### config.mk
export PLATFORM = ihp-sg13g2
export DESIGN_NAME = lsu
export DESIGN_NICKNAME = d
export VERILOG_FILES = /design/src/rtl/lsu_pkg.sv /design/src/rtl/lsu_align.sv /design/src/rtl/lsu.sv
export SDC_FILE = /design/constraint.sdc
export NUM_CORES = 1
export LEC_CHECK = 0
export ABC_CLOCK_PERIOD_IN_PS = 4100
export BUFFER_PORTS_ARGS = -buffer_cell sg13g2_buf_1
export CELL_PAD_IN_SITES_DETAIL_PLACEMENT = 1
export CELL_PAD_IN_SITES_GLOBAL_PLACEMENT = 2
export CORE_ASPECT_RATIO = 0.7
export CORE_MARGIN = 30
export CORE_UTILIZATION = 40
export CTS_CLUSTER_DIAMETER = 40
export DETAILED_ROUTE_END_ITERATION = 6
export GPL_ROUTABILITY_DRIVEN = 0
export PLACE_DENSITY_LB_ADDON = 0.12
export SLEW_MARGIN = 40
export SYNTH_ARGS = -nofsm -noshare
export SYNTH_HDL_FRONTEND = slang
export SYNTH_HIERARCHICAL = 1
export SYNTH_SLANG_ARGS = --single-unit
### constraint.sdc
create_clock -name clk -period 4.1 [get_ports clk]
set_input_delay 0.205 -clock clk [delete_from_list [all_inputs] [get_ports clk]]
set_output_delay 0.205 -clock clk [all_outputs]
set_load 0.01 [all_outputs]
### src/rtl/lsu_pkg.sv
// lsu_pkg: shared funct3 codes, FSM encoding and request legality check for the load/store unit.
package lsu_pkg;
  localparam int CPU_WIDTH = 32;
  localparam logic [2:0] F3_LB  = 3'b000;
  localparam logic [2:0] F3_LH  = 3'b001;
  localparam logic [2:0] F3_LW  = 3'b010;
  localparam logic [2:0] F3_LBU = 3'b100;
  localparam logic [2:0] F3_LHU = 3'b101;
  localparam logic [2:0] F3_SB  = 3'b000;
  localparam logic [2:0] F3_SH  = 3'b001;
  localparam logic [2:0] F3_SW  = 3'b010;
  typedef enum logic [2:0] {
    ST_IDLE  = 3'd0,
    ST_LOAD  = 3'd1,
    ST_READ  = 3'd2,
    ST_WRITE = 3'd3,
    ST_RESP  = 3'd4
  } state_e;
  function automatic logic lsu_err(input logic we, input logic [2:0] f3, input logic [1:0] off);
    logic ill, mis;
    ill = we ? (f3 >= 3'b011) : (f3 == 3'b011 || f3[2:1] == 2'b11);
    mis = (f3[1:0] == 2'b01 && off[0]) || (f3[1:0] == 2'b10 && off != 2'b00);
    return ill || mis;
  endfunction
endpackage

### src/rtl/lsu_align.sv
// lsu_align: byte-lane extraction/extension for loads and lane merge for sub-word stores.
module lsu_align
  import lsu_pkg::*;
(
  input  logic [2:0]           funct3_i,
  input  logic [1:0]           off_i,
  input  logic [CPU_WIDTH-1:0] rdata_i,
  input  logic [CPU_WIDTH-1:0] wdata_i,
  output logic [CPU_WIDTH-1:0] load_o,
  output logic [CPU_WIDTH-1:0] merge_o
);
  logic [7:0]  b;
  logic [15:0] h;
  always_comb begin
    b = rdata_i[8*off_i +: 8];
    h = off_i[1] ? rdata_i[31:16] : rdata_i[15:0];
    load_o = funct3_i == F3_LB  ? {{24{b[7]}}, b} :
             funct3_i == F3_LBU ? {24'b0, b} :
             funct3_i == F3_LH  ? {{16{h[15]}}, h} :
             funct3_i == F3_LHU ? {16'b0, h} : rdata_i;
    merge_o = funct3_i == F3_SW ? wdata_i : rdata_i;
    if (funct3_i == F3_SB) merge_o[8*off_i +: 8] = wdata_i[7:0];
    if (funct3_i == F3_SH) merge_o[16*off_i[1] +: 16] = wdata_i[15:0];
  end
endmodule

### src/rtl/lsu.sv
// lsu: single-outstanding RV32I load/store unit over a word-only data memory.
// Sub-word stores are done as read-modify-write; memory outputs depend on registered state only.
module lsu
  import lsu_pkg::*;
#(
  parameter int ADDR_WIDTH = CPU_WIDTH
) (
  input  logic                  clk,
  input  logic                  rst_n,
  input  logic                  req_valid_i,
  output logic                  req_ready_o,
  input  logic                  req_we_i,
  input  logic [2:0]            req_funct3_i,
  input  logic [ADDR_WIDTH-1:0] req_addr_i,
  input  logic [CPU_WIDTH-1:0]  req_wdata_i,
  input  logic [4:0]            req_rd_i,
  output logic                  rsp_valid_o,
  output logic [CPU_WIDTH-1:0]  rsp_rdata_o,
  output logic [4:0]            rsp_rd_o,
  output logic                  rsp_err_o,
  output logic [ADDR_WIDTH-1:0] mem_addr_o,
  output logic                  mem_wr_en_o,
  output logic [CPU_WIDTH-1:0]  mem_wdata_o,
  input  logic [CPU_WIDTH-1:0]  mem_rdata_i
);
  state_e                state_q, state_d;
  logic                  we_q, we_d, err_q, err_d;
  logic [2:0]            funct3_q, funct3_d;
  logic [ADDR_WIDTH-1:0] addr_q, addr_d;
  logic [CPU_WIDTH-1:0]  wdata_q, wdata_d, merge_q, merge_d, rdata_q, rdata_d;
  logic [4:0]            rd_q, rd_d;
  logic [CPU_WIDTH-1:0]  load_w, merge_w;
  logic                  mem_active, resp;

  lsu_align u_align (
    .funct3_i(funct3_q),
    .off_i   (addr_q[1:0]),
    .rdata_i (mem_rdata_i),
    .wdata_i (wdata_q),
    .load_o  (load_w),
    .merge_o (merge_w)
  );

  always_comb begin
    state_d  = state_q;
    we_d     = we_q;
    err_d    = err_q;
    funct3_d = funct3_q;
    addr_d   = addr_q;
    wdata_d  = wdata_q;
    merge_d  = merge_q;
    rdata_d  = rdata_q;
    rd_d     = rd_q;
    case (state_q)
      ST_IDLE: if (req_valid_i) begin
        we_d     = req_we_i;
        funct3_d = req_funct3_i;
        addr_d   = req_addr_i;
        wdata_d  = req_wdata_i;
        rd_d     = req_rd_i;
        merge_d  = req_wdata_i;
        rdata_d  = '0;
        err_d    = lsu_err(req_we_i, req_funct3_i, req_addr_i[1:0]);
        state_d  = err_d ? ST_RESP : !req_we_i ? ST_LOAD : req_funct3_i == F3_SW ? ST_WRITE : ST_READ;
      end
      ST_LOAD: begin
        rdata_d = load_w;
        state_d = ST_RESP;
      end
      ST_READ: begin
        merge_d = merge_w;
        state_d = ST_WRITE;
      end
      ST_WRITE: state_d = ST_RESP;
      default:  state_d = ST_IDLE;
    endcase
  end

  always_ff @(posedge clk or negedge rst_n) begin
    if (!rst_n) begin
      state_q  <= ST_IDLE;
      we_q     <= 1'b0;
      err_q    <= 1'b0;
      funct3_q <= '0;
      addr_q   <= '0;
      wdata_q  <= '0;
      merge_q  <= '0;
      rdata_q  <= '0;
      rd_q     <= '0;
    end else begin
      state_q  <= state_d;
      we_q     <= we_d;
      err_q    <= err_d;
      funct3_q <= funct3_d;
      addr_q   <= addr_d;
      wdata_q  <= wdata_d;
      merge_q  <= merge_d;
      rdata_q  <= rdata_d;
      rd_q     <= rd_d;
    end
  end

  // we_q only distinguishes the paths at accept; responses are fully described by rdata/err
  logic unused_we;
  assign unused_we   = we_q;
  assign mem_active  = state_q == ST_LOAD || state_q == ST_READ || state_q == ST_WRITE;
  assign resp        = state_q == ST_RESP;
  assign req_ready_o = state_q == ST_IDLE;
  assign rsp_valid_o = resp;
  assign rsp_rdata_o = resp ? rdata_q : '0;
  assign rsp_rd_o    = resp ? rd_q : '0;
  assign rsp_err_o   = resp & err_q;
  assign mem_addr_o  = mem_active ? {addr_q[ADDR_WIDTH-1:2], 2'b00} : '0;
  assign mem_wr_en_o = state_q == ST_WRITE;
  assign mem_wdata_o = state_q == ST_WRITE ? merge_q : '0;
endmodule
# == Word-level counts from Yosys, hierarchy flattened ==
# Cells that the tools add are included.
# W data, S select, Z words.
# totals
out_inout_bits,105
memories,0
romBits,0
ramBits,0
ff_bits,140
latchBits,0
in_bits,108
wordCells,71
# op_classes
mux,24
n_lt_le_gt_ge,1
add_sub_neg,2
n_eq_ne,14
multipliers,0
n_reduce_logical,16
div_mod_pow,0
bitwise,1
shifts,5
# op_table
op,n
$mux W32,12
$pmux W32 S2,2
$neg A5 Y34,2
$bwmux W32,2
$shift A16 B34 Y32 const A,1
$shift A8 B34 Y32 const A,1
$shiftx A16 B34 Y32,1
$shiftx A8 B34 Y32,1
$shiftx A32 B6 Y8,1
$mux W16,1
$eq A3 B2 Y1 const B,5
$eq A3 B3 Y1 const B,3
$pmux W3 S3,1
$eq A3 B1 Y1 const B,2
$logic_not A3 Y1,2
$mux W3,2
$reduce_and A2 Y1,3
$reduce_bool A2 Y1,3
$logic_or A1 B1 Y1,5
$mux W5,1
$eq A2 B2 Y1 const B,2
$ge A3 B2 Y1 const B,1
$eq A2 B1 Y1 const B,1
$logic_and A1 B1 Y1,2
5 further kinds,6

# == Logic depth before layout (Yosys ltp) ==
# Gate-level depths: netlist of run 1.
# depth
word_depth,7
ltp_mapped,10
depth_no_buf,7

# == Hierarchy ==
# The synthesis of run 1 kept the hierarchy.
# modules_own_cells
mod,seq_area_each_um2,area_each_um2,cells_each,instances
lsu,6858.4,12747.9,627,1
lsu_align,0.0,2764.5,254,1

# == Least setup slack after synthesis of run 1 ==
# OpenSTA, ideal clock, no wires.
# synth_timing
path_type,register to register
from,reg funct3_q[0]
to,reg merge_q[23]
t_arrival_ps,1193
required_time_ps,3975
path_stages_with_launch,11
period_less_slack_ps,1318
setup_time_ps,125
path_buffers,3
path_slack_ps,2782
cell_sequence,dfrbpq_1 -> buf_8 -> nand2b_1 -> buf_4 -> nor2_2 -> buf_8 -> mux2_1 -> mux2_1 -> and2_1 -> nor3_1 -> a21oi_1
# synth_via
elab_chain_cells,7
word_cells_on_any_way,9
classes_between,eq/ne (2); mux (6); reduce/logical (1)
# synth_rtl
item,line_no,source
"start, declared",lsu.sv:28,"logic [2:0] funct3_q, funct3_d;"
"start signal, assigned",lsu.sv:94,funct3_q <= funct3_d;
$eq A3 B2 Y1,lsu_align.sv:21,merge_o = funct3_i == F3_SW ? wdata_i : rdata_i;
$mux W32,lsu_align.sv:21,
$bwmux W32,lsu_align.sv:22,if (funct3_i == F3_SB) merge_o[8*off_i +: 8] = wdata_i[7:0];
$mux W32,lsu_align.sv:22,
$bwmux W32,lsu_align.sv:23,if (funct3_i == F3_SH) merge_o[16*off_i[1] +: 16] = wdata_i[15:0];
$mux W32 *,lsu_align.sv:23,
via merge_w[23],lsu.sv:32,"logic [CPU_WIDTH-1:0] load_w, merge_w;"
$pmux W32 S2 *,lsu.sv:54,case (state_q)
"end signal, assigned",lsu.sv:97,merge_q <= merge_d;
"end, declared",lsu.sv:30,"logic [CPU_WIDTH-1:0] wdata_q, wdata_d, merge_q, merge_d, rdata_q, rdata_d;"
# Mark *: on every way through the listed nets, which the timed path passes. The rest lies on a longest branch.
# A chain may end at the register's enable or synchronous reset.

# == Worst setup path in the final report of run 1 ==
# layout_timing
from,reg state_q[0]
to,out mem_wdata_o[0]
# layout_via
elab_chain_cells,2
# layout_rtl
item,line_no,source
"start, declared",lsu.sv:26,"state_e state_q, state_d;"
"start signal, assigned",lsu.sv:91,state_q <= state_d;
$eq A3 B2 Y1,lsu.sv:115,assign mem_wdata_o = state_q == ST_WRITE ? merge_q : '0;
$mux W32,lsu.sv:115,
"end, declared",lsu.sv:23,"output logic [CPU_WIDTH-1:0] mem_wdata_o,"
# Every way passes these cells.

==> flow_metrics.tcl, run 1 <==
set metrics [dict create \
    hold_buffers 9 \
    yosys_most_used_dff "dfrbpq_1" \
    synth.area.top_cells "dfrbpq_1, mux2_1, and2_1, a21oi_1, o21ai_1" \
    insertion_delay_ps 370 \
    syn_inst 881 \
    fin_crit_sh_pct 46.9 \
    port_buffers 210 \
    arrival_ps 1720 \
    ff2ff_setup_slack_ps 2310 \
    status "finished with violations" \
    whs_ps 24.8 \
    yosys.area.top_type "dfrbpq_1" \
    cts_setup_buffers 0 \
    syn_area_um2 15500 \
    synth_warnings 4 \
    cp_data_required_time_ps 3890 \
    core_um2 38200 \
    critical_path_class "flop to primary output" \
    seqCellArea_um2 6860 \
    cts_buffers 49 \
    grt_use_total_pct 8.34 \
    crit_path_end_kind "primary output" \
    final_max_slew_viol_count 0 \
    die_w_um 295 \
    crit_fanout 8 \
    violations "max-fanout violations" \
    start_util_pct 40.7 \
    place_ws_ps 2330 \
    leakage_nw 1250 \
    diodes 0 \
    cts_resized 0 \
    period_needed_ps 1920 \
    power_density_nw_per_um2 277 \
    vias_per_cell 6.10 \
    startpoint_type "flop" \
    grt_pass1_wl_mm 63.0 \
    drtIter0Drc 297 \
    hold_violations 0 \
    multi_input_area_um2 7120 \
    drv_fanout 1 \
    max_freq_mhz 520 \
    die_h_um 225 \
    synth_seq_cells 140 \
    min_path_type "input port to flop" \
    cts_root_buf "buf_8" \
    slew_headroom_pct 83.4 \
    nWellTaps 0 \
    rsz0062_at_grt "no" \
    drtAntennaViolNets 0 \
    n_fill_cell 2590 \
    final_nets 1298 \
    grt.overflow.total 0 \
    yosysUniqueCellTypes 34 \
    fin_setup_tns_ps 0 \
    synth_top_cell_area_share_pct 44.2 \
    drc 0 \
    clk_path_buf_depth 3 \
    syn_area_per_cell_um2 17.6 \
    grt_pass1_vias 8087 \
    max-cap-violations 0 \
    rows 43 \
    dieArea_um2 66400 \
    htree_levels 5 \
    peakVddDrop_mv 3.29 \
    clock_skew_ps 6.20 \
    wl_per_cell_um 36.0 \
    tightest_slew_ps 416 \
    path_clk_slew_ps 30 \
    io_pins 213 \
    vias 7317 \
    cts_sinks 140 \
    wl_mm 43.2 \
    ys_seq_area_share_pct 44.2 \
    cts_tree "built" \
    syn2layout_area_growth_pct 18.2 \
    grt_max_degree 17 \
    fin_ws_ps 2180 \
    hpwl_mm 35.5 \
    drive_above_1_share_pct 5.33 \
    antenna_found_initial 0 \
    finalSetupViolations 0 \
    first_pass_iters 4 \
]
Yosys cell counts (4+ instances only):
master / n
nand3_1: 17
buf_16: 8
or3_1: 8
mux2_1: 104
nor2b_1: 13
and2_1: 134
nand2b_1: 7
nor3_1: 32
buf_1: 15
nand2_1: 22
buf_8: 21
nor2_1: 20
dfrbpq_1: 140
buf_2: 35
and3_1: 35
a21oi_1: 75
nor2_2: 5
or2_1: 4
a22oi_1: 17
mux4_1: 4
a221oi_1: 9
inv_1: 28
buf_4: 6
o21ai_1: 71
a21o_1: 37
worst paths after layout:
path	start	endpoint	cells after the start
setup / recovery	state_q[0]$_DFFE_PN0P_	mem_wdata_o[0]	7
hold / removal	req_wdata_i[23]	merge_q[23]$_DFFE_PN0P_	3
setup reg to reg	funct3_q[1]$_DFFE_PN0P_	merge_q[1]$_DFFE_PN0P_	9
hold reg to reg	merge_q[17]$_DFFE_PN0P_	merge_q[17]$_DFFE_PN0P_	2
max in group asynchronous	rst_n	rdata_q[3]$_DFFE_PN0P_	6
min in group asynchronous	rst_n	addr_q[15]$_DFFE_PN0P_	1
state kept, by name, summed over array words and instances, names as in the netlist:
register	flops
addr_q	32
state_q	3
rdata_q	32
wdata_q	32
err_q	1
merge_q	32
funct3_q	3
rd_q	5
cell families after synthesis:
logic type      after synthesis  synth area share [%]
buf+inv                     114                  9.87
simple gates                309                  19.1
other cells                   1                0.0468
flops                       140                  44.2
compound gates              209                  13.6
mux                         108                  13.1
critical path: stages, from the launching register on:
cell and delay [ps]:
dfrbpq_1 220, nor2b_2 150, and2_1 210, buf_1 190, buf_1 170, buf_1 180, and2_1 120, buf_1 100
metrics by stage:
step	utilization (%)	power, mW	std cells	area (µm²)
floorplan	-	3.17	882	15500
global placement	43.3	3.39	1124	16500
detailed placement	43.3	3.40	1124	16500
CTS	47.8	5.09	1194	18200
global route	48.1	5.29	1200	18300
finish	48.1	5.08	1200	18300
layout by cell type, fill, tap and decap left out:
cell / Yosys / layout
buf_8: 21 / 33
a21o_1: 37 / 37
dlygate4sd3_1: 0 / 15
nor2b_2: 2 / 2
tielo: 1 / 2
nor2_1: 20 / 20
buf_16: 8 / 16
mux4_1: 4 / 4
nor3_1: 32 / 32
nand2b_2: 1 / 1
a221oi_1: 9 / 9
a21oi_1: 75 / 75
and3_1: 35 / 35
nor3_2: 2 / 2
or2_1: 4 / 4
mux2_1: 104 / 104
nand3_1: 17 / 17
or3_1: 8 / 8
nand2b_1: 7 / 7
nand2_1: 22 / 22
inv_1: 28 / 40
a22oi_1: 17 / 17
nor4_1: 2 / 2
nor4_2: 3 / 3
o21ai_1: 71 / 71
nand3b_1: 1 / 1
nor2b_1: 13 / 13
dfrbpq_1: 140 / 140
nor2_2: 5 / 5
inv_2: 1 / 1
and2_1: 134 / 134
buf_1: 15 / 327
nand2_2: 1 / 1
where the power goes:
group | internal [mW] | switching [mW] | total (mW)
combinational | 0.448 | 0.511 | 0.959
sequential | 2.27 | 0.160 | 2.43
clock | 1.16 | 0.521 | 1.69
total | 3.89 | 1.19 | 5.08
cell type report:
type,instances,area share (%)
multi-input cells,626,38.8
flip-flops and latches,140,37.4
repair buffers,342,14.3
clock buffers,49,8.20
inverters,29,0.871
clock inverters,12,0.356
tie cells,2,0.0792
metal layers:
metal | track usage, % | part of all wire, % | vias to the layer above | wire length [µm]
Metal3 | 15.0 | 49 | 63 | 21100
Metal5 | 0 | 0.16 | - | 71
Metal4 | 0.0510 | 1.3 | 2 | 554
Metal2 | 18.7 | 50 | 3463 | 21500
Metal1 | - | - | 3789 | -
Note: power is estimated with default switching activity, not from simulation.
==> run 2, diff against run 1 <==
ABC_AREA = 1   (was default)
ABC_CLOCK_PERIOD_IN_PS = 1800   (was 4100)
CORE_UTILIZATION = 34   (was 40)
clock period = 1.8 ns   (was 4.1 ns; I/O delays follow)
==> run 2 against run 1 <==
Net effect:
- the run still ends with max-fanout violations unresolved
- synthesized cell count is 23% higher
- first-iteration DRC count is 12% lower
- flip-flop and latch count stayed put
- combinational power grew to 5.3 times the previous value
- via count is 12% higher
- global-route usage is 0.18 points lower
- non-clock buffer count is 66 higher
- total power grew to 3.1 times the previous value
- clock skew is 0.98 ps higher
- clock-buffer cell count stayed put
- critical endpoint is now rsp_rdata_o[27]
- largest power group unchanged
- highest routed layer is now Metal4
==> flow_metrics.tcl, run 2 <==
set metrics [dict create \
    status "finished with violations" \
    violations "max-fanout violations" \
    fin_crit_sh_pct 88.5 \
    max_freq_mhz 628 \
    io_pins 213 \
    syn2layout_area_growth_pct 29.8 \
    hpwl_mm 37.3 \
    syn_inst 1080 \
    dieArea_um2 73100 \
    insertion_delay_ps 370 \
    min_path_type "input port to flop" \
    period_needed_ps 1590 \
    layout_common_cells "nand2_1, buf_1, o21ai_1, dfrbpq_1, inv_1" \
    final_max_slew_viol_count 0 \
    finalSetupViolations 0 \
    cts_tree "built" \
    cts_buffers 49 \
    core_um2 43500 \
    synth_warnings 4 \
    grt_max_degree 17 \
    clk_path_buf_depth 3 \
    ys_seq_area_share_pct 45.9 \
    antenna_found_initial 0 \
    ff2ff_setup_slack_ps 280 \
    drt-metal2-wl_mm 24.0 \
    arrival_ps 1500 \
    port_buffers 210 \
    wl_per_cell_um 30.8 \
    final_core_util_pct 44.6 \
    final_nets 1585 \
    syn_area_per_cell_um2 13.8 \
    crit_slowest_cell "dfrbpq_1" \
    drc 0 \
    wl_mm 45.8 \
    yosys_most_used_dff "dfrbpq_1" \
    yosys.area.top_type "dfrbpq_1" \
    startpoint_type "flop" \
    hold_start "mem_rdata_i[22]" \
    grt_pass1_wl_mm 67.5 \
    wl_metal4_um 148 \
    rows 46 \
    syn_area_um2 14900 \
    synth.most_common_cell "nand2_1" \
    vias_per_cell 5.51 \
    min_delay_worst_endpoint "rdata_q[22]$_DFFE_PN0P_" \
    drtAntennaViolNets 0 \
    drtIter0Drc 262 \
    slew_headroom_pct 86.6 \
    crit_path_end_kind "primary output" \
    rsz0062_at_grt "no" \
    fin_setup_tns_ps 0 \
    htree_levels 5 \
    grt_use_total_pct 8.16 \
    r2r_start "addr_q[1]$_DFFE_PN0P_" \
    routed-wl-metal3_mm 21.7 \
    synth_common_cells "nand2_1, o21ai_1, dfrbpq_1, inv_1, nor2b_1" \
    synth_top_cell_area_share_pct 45.9 \
    clock_skew_ps 7.18 \
    grt_pass1_vias 9266 \
    cts_root_buf "buf_8" \
    diodes 0 \
    synth_mux_area_share_pct 4.62 \
    hold_violations 0 \
    synth_seq_cells 140 \
    yosysUniqueCellTypes 23 \
    synthXorXnorAreaFrac_pct 0 \
    peakVddDrop_mv 14.3 \
    path_clk_slew_ps 30 \
    tightest_slew_ps 335 \
    critical_path_class "flop to primary output" \
    cp_data_required_time_ps 1710 \
    rr_endpoint "rdata_q[12]$_DFFE_PN0P_" \
    cts_setup_buffers 0 \
    start_util_pct 34.4 \
    crit_fanout 8 \
    grt.overflow.total 0 \
    die_h_um 235 \
    synth.area.top_cells "dfrbpq_1, nand2_1, o21ai_1, nor2b_1, mux2_1" \
    synth_comb_area_leader "simple AND/OR/NAND/NOR gates" \
    slowest_delay_ps 230 \
    cts_sinks 140 \
    vias 8187 \
    leakage_nw 1490 \
    drive_above_1_share_pct 5.58 \
    max-cap-violations 0 \
    crit_chain "inv_1, nor3_1, inv_2, buf_2, buf_1, nor2b_1, buf_1" \
    first_pass_iters 4 \
    rr_worst_depth 9 \
    power_density_nw_per_um2 809 \
    drv_fanout 1 \
    whs_path_depth 5 \
    die_w_um 311 \
    cp_common_cell "buf_1" \
    synth-compound-area-share_pct 12.0 \
    yosys.area_share.simple_pct 27.5 \
    nWellTaps 0 \
    mostFrequentLayoutCell "nand2_1" \
    n_fill_cell 3154 \
]
## run 2: cell count changes after synthesis, moves of 37 or more
cell	delta
a21o_1	-37
a21oi_1	-40
and2_1	-134
inv_1	+90
mux2_1	-66
nand2_1	+302
nor2b_1	+88
o21ai_1	+83
## run 2: worst max-delay path, delay by kind of cell (launching register included)
kind	cells	cell delay (ps)
flops	1	230
simple gates	2	270
buf+inv	5	630
## run 2: cells by family (layout without fill, tap and decap cells)
logic type / Yosys count / count (layout)
simple gates: 521 / 521
compound gates: 195 / 195
buf+inv: 185 / 591
flops: 140 / 140
mux: 38 / 38
other cells: 1 / 2
## run 2: final cells by class
type	count	area [µm²]	area share, %
clock inverters	12	65.3	0.337
clock buffers	49	1500	7.76
inverters	122	673	3.47
repair buffers	408	3680	19.0
tie cells	2	14.5	0.0749
flip-flops and latches	140	6860	35.4
multi-input cells	754	6590	34.0
## run 2: what timing repair did
action	4_1_cts	5_1_grt
hold buffers	73	0
gates resized for setup	0	2
endpoints found under the setup margin	0	19
hold endpoints to repair	84	0
## run 2: through the flow
step / hold WS, ps / setup slack, ps / instances / power (mW) / cell area (µm²)
floorplan: 187 / 647 / 1081 / 10.3 / 14900
global placement: 279 / 322 / 1353 / 11.8 / 16600
detailed placement: 281 / 293 / 1353 / 11.8 / 16600
CTS: 24.6 / 48.3 / 1487 / 15.8 / 19400
global route: 36.5 / 10.0 / 1487 / 16.7 / 19400
finish: 46.0 / 207 / 1487 / 15.7 / 19400
## run 2: how the worst max path moves through the flow
stage,start,to,slack [ps]
after CTS,state_q[0]$_DFFE_PN0P_,mem_wdata_o[15],50
final,state_q[2]$_DFFE_PN0P_,rsp_rdata_o[27],210
after detailed placement,addr_q[1]$_DFFE_PN0P_,rdata_q[13]$_DFFE_PN0P_,290
after global routing,state_q[0]$_DFFE_PN0P_,mem_wdata_o[20],10
after global placement,addr_q[1]$_DFFE_PN0P_,rdata_q[8]$_DFFE_PN0P_,320
after floorplan,funct3_q[0]$_DFFE_PN0P_,merge_q[29]$_DFFE_PN0P_,650
## run 2: layer usage
metal	part of all wire [%]	GRT usage (%)
Metal5	0	0
Metal3	47	14.2
Metal4	0.32	0.0354
Metal2	52	18.9
## run 2: report_power, final
| part | switching (mW) | internal, mW | total, mW |
|---|---|---|---|
| clock | 1.18 | 2.65 | 3.83 |
| sequential | 0.596 | 6.17 | 6.76 |
| combinational | 3.02 | 2.07 | 5.09 |
==> run 3, diff against run 2 <==
ABC_CLOCK_PERIOD_IN_PS = 2000   (was 1800)
CORE_UTILIZATION = 37   (was 34)
clock period = 2 ns   (was 1.8 ns; I/O delays follow)
==> run 3 against run 2 <==
Net effect:
- the flow still finishes with violations (max-fanout violations)
- first-iteration DRC count rose by 27%
- clock skew up 5.6 ps
- die area shrank 6.3%
- sequential share of layout area is essentially flat
- clock-buffer cell count unchanged
- highest routed layer unchanged
- critical path depth is 2 higher
- largest power group unchanged
- core utilization up 4.0 points
- flip-flop and latch count unchanged
- final cell count is essentially flat
==> flow_metrics.tcl, run 3 (synthesis results as in run 2) <==
set metrics [dict create \
    total_power_mw 14.1 \
    p_clk_share_pct 24.6 \
    violations "max-fanout violations" \
    arrival_ps 1650 \
    min_path_type "input port to flop" \
    port_buffers 210 \
    start_util_pct 37.5 \
    nWellTaps 0 \
    crit_fanout 8 \
    cts_setup_buffers 0 \
    syn2layout_area_growth_pct 29.6 \
    p_seq_share_pct 43.0 \
    cts_root_buf "buf_8" \
    combPwrFrac_pct 32.4 \
    rows 44 \
    peakVddDrop_mv 17.0 \
    post-route-cell-area_um2 19400 \
    fin_crit_sh_pct 87.4 \
    finalSetupViolations 0 \
    diodes 0 \
    place_ws_ps 443 \
    period_needed_ps 1750 \
    grt_pass1_vias 9101 \
    grt_pass1_wl_mm 67.5 \
    final_max_slew_viol_count 0 \
    drive_above_1_share_pct 5.18 \
    drv_fanout 1 \
    max_freq_mhz 572 \
    insertion_delay_ps 380 \
    first_pass_iters 4 \
    cp_data_required_time_ps 1900 \
    die_h_um 228 \
    htree_levels 5 \
    p_int_mw 9.79 \
    grt.overflow.total 0 \
    placed_cells 1352 \
    max-cap-violations 0 \
    fin_ws_ps 251 \
    swShare_pct 30.5 \
    rr_worst_depth 10 \
    whs_path_depth 3 \
    grt_use_total_pct 8.69 \
    startpoint_type "flop" \
    crit_path_end_kind "primary output" \
    status "finished with violations" \
    drc 0 \
    antenna_found_initial 0 \
    path_clk_slew_ps 30 \
    slew_headroom_pct 85.1 \
    layout_common_cells "nand2_1, buf_1, o21ai_1, dfrbpq_1, inv_1" \
    dieArea_um2 68500 \
    cts_tree "built" \
    rsz0062_at_grt "no" \
    p_sw_mw 4.30 \
    r2r_start "addr_q[1]$_DFFE_PN0P_" \
    critical_path_class "flop to primary output" \
    layout.cells.non_filler 1486 \
    die_w_um 300 \
    tightest_slew_ps 373 \
    drtAntennaViolNets 0 \
    vias 8212 \
    wl_per_cell_um 30.6 \
    cts_sinks 140 \
    cts_resized 0 \
    wl_mm 45.5 \
    grt_max_degree 17 \
    io_pins 213 \
    power_density_nw_per_um2 728 \
    core_um2 39800 \
    fin_setup_tns_ps 0 \
    hold_start "req_funct3_i[1]" \
    clk_path_buf_depth 3 \
    hpwl_mm 36.6 \
    vias_per_cell 5.53 \
    critPathLaunch "state_q[0]$_DFFE_PN0P_" \
    final_nets 1584 \
    leakage_nw 1260 \
    cts_buffers 49 \
    place_area_um2 16600 \
    hold_buffers 72 \
    clock_skew_ps 12.8 \
    n_fill_cell 2901 \
    drtIter0Drc 334 \
    hold_violations 0 \
    whs_ps 34.0 \
    final_core_util_pct 48.6 \
]
run 3: cell count changes in the layout (fill, tap and decap cells not counted), sizes merged:
cell and change:
buf -1
run 3: critical path, stage by stage (launching register included):
cell      delay (ps)
dfrbpq_1         230
inv_1             50
nor2_1            60
inv_1             70
nor2_1           160
inv_1            210
buf_1            160
buf_1            150
nor2b_1           80
buf_1            110
run 3: area by class of cell:
| class | count | area [µm²] | share of cell area (%) |
|---|---|---|---|
| repair buffers | 407 | 3660 | 18.9 |
| clock buffers | 49 | 1500 | 7.77 |
| tie cells | 2 | 14.5 | 0.0750 |
| flip-flops and latches | 140 | 6860 | 35.4 |
| multi-input cells | 754 | 6590 | 34.0 |
| inverters | 122 | 671 | 3.47 |
| clock inverters | 12 | 65.3 | 0.337 |
run 3: path summary, 6_finish.rpt:
path / endpoint / slack, ps
min in group asynchronous: rdata_q[15]$_DFFE_PN0P_ / 380
max in group asynchronous: funct3_q[0]$_DFFE_PN0P_ / 1270
worst min-delay path: funct3_q[1]$_DFFE_PN0P_ / 30
worst max-delay path: mem_wdata_o[17] / 250
worst max register to register: rdata_q[24]$_DFFE_PN0P_ / 410
worst min register to register: merge_q[30]$_DFFE_PN0P_ / 290
run 3: per-layer routing:
metal / share of wire (%) / wire [µm] / global-route usage [%]
Metal4: 1.1 / 507 / 0.0501
Metal3: 46 / 21000 / 14.7
Metal5: 0 / 0 / 0
Metal2: 53 / 24000 / 20.6
run 3: power by group through the flow:
stage	combinational, mW	sequential, mW	clock, mW
after floorplan	3.35	5.87	0
after global placement	4.43	6.10	0
after detailed placement	4.46	6.11	0
after CTS	4.59	6.08	3.50
after global routing	5.13	6.18	3.64
final	4.56	6.06	3.47
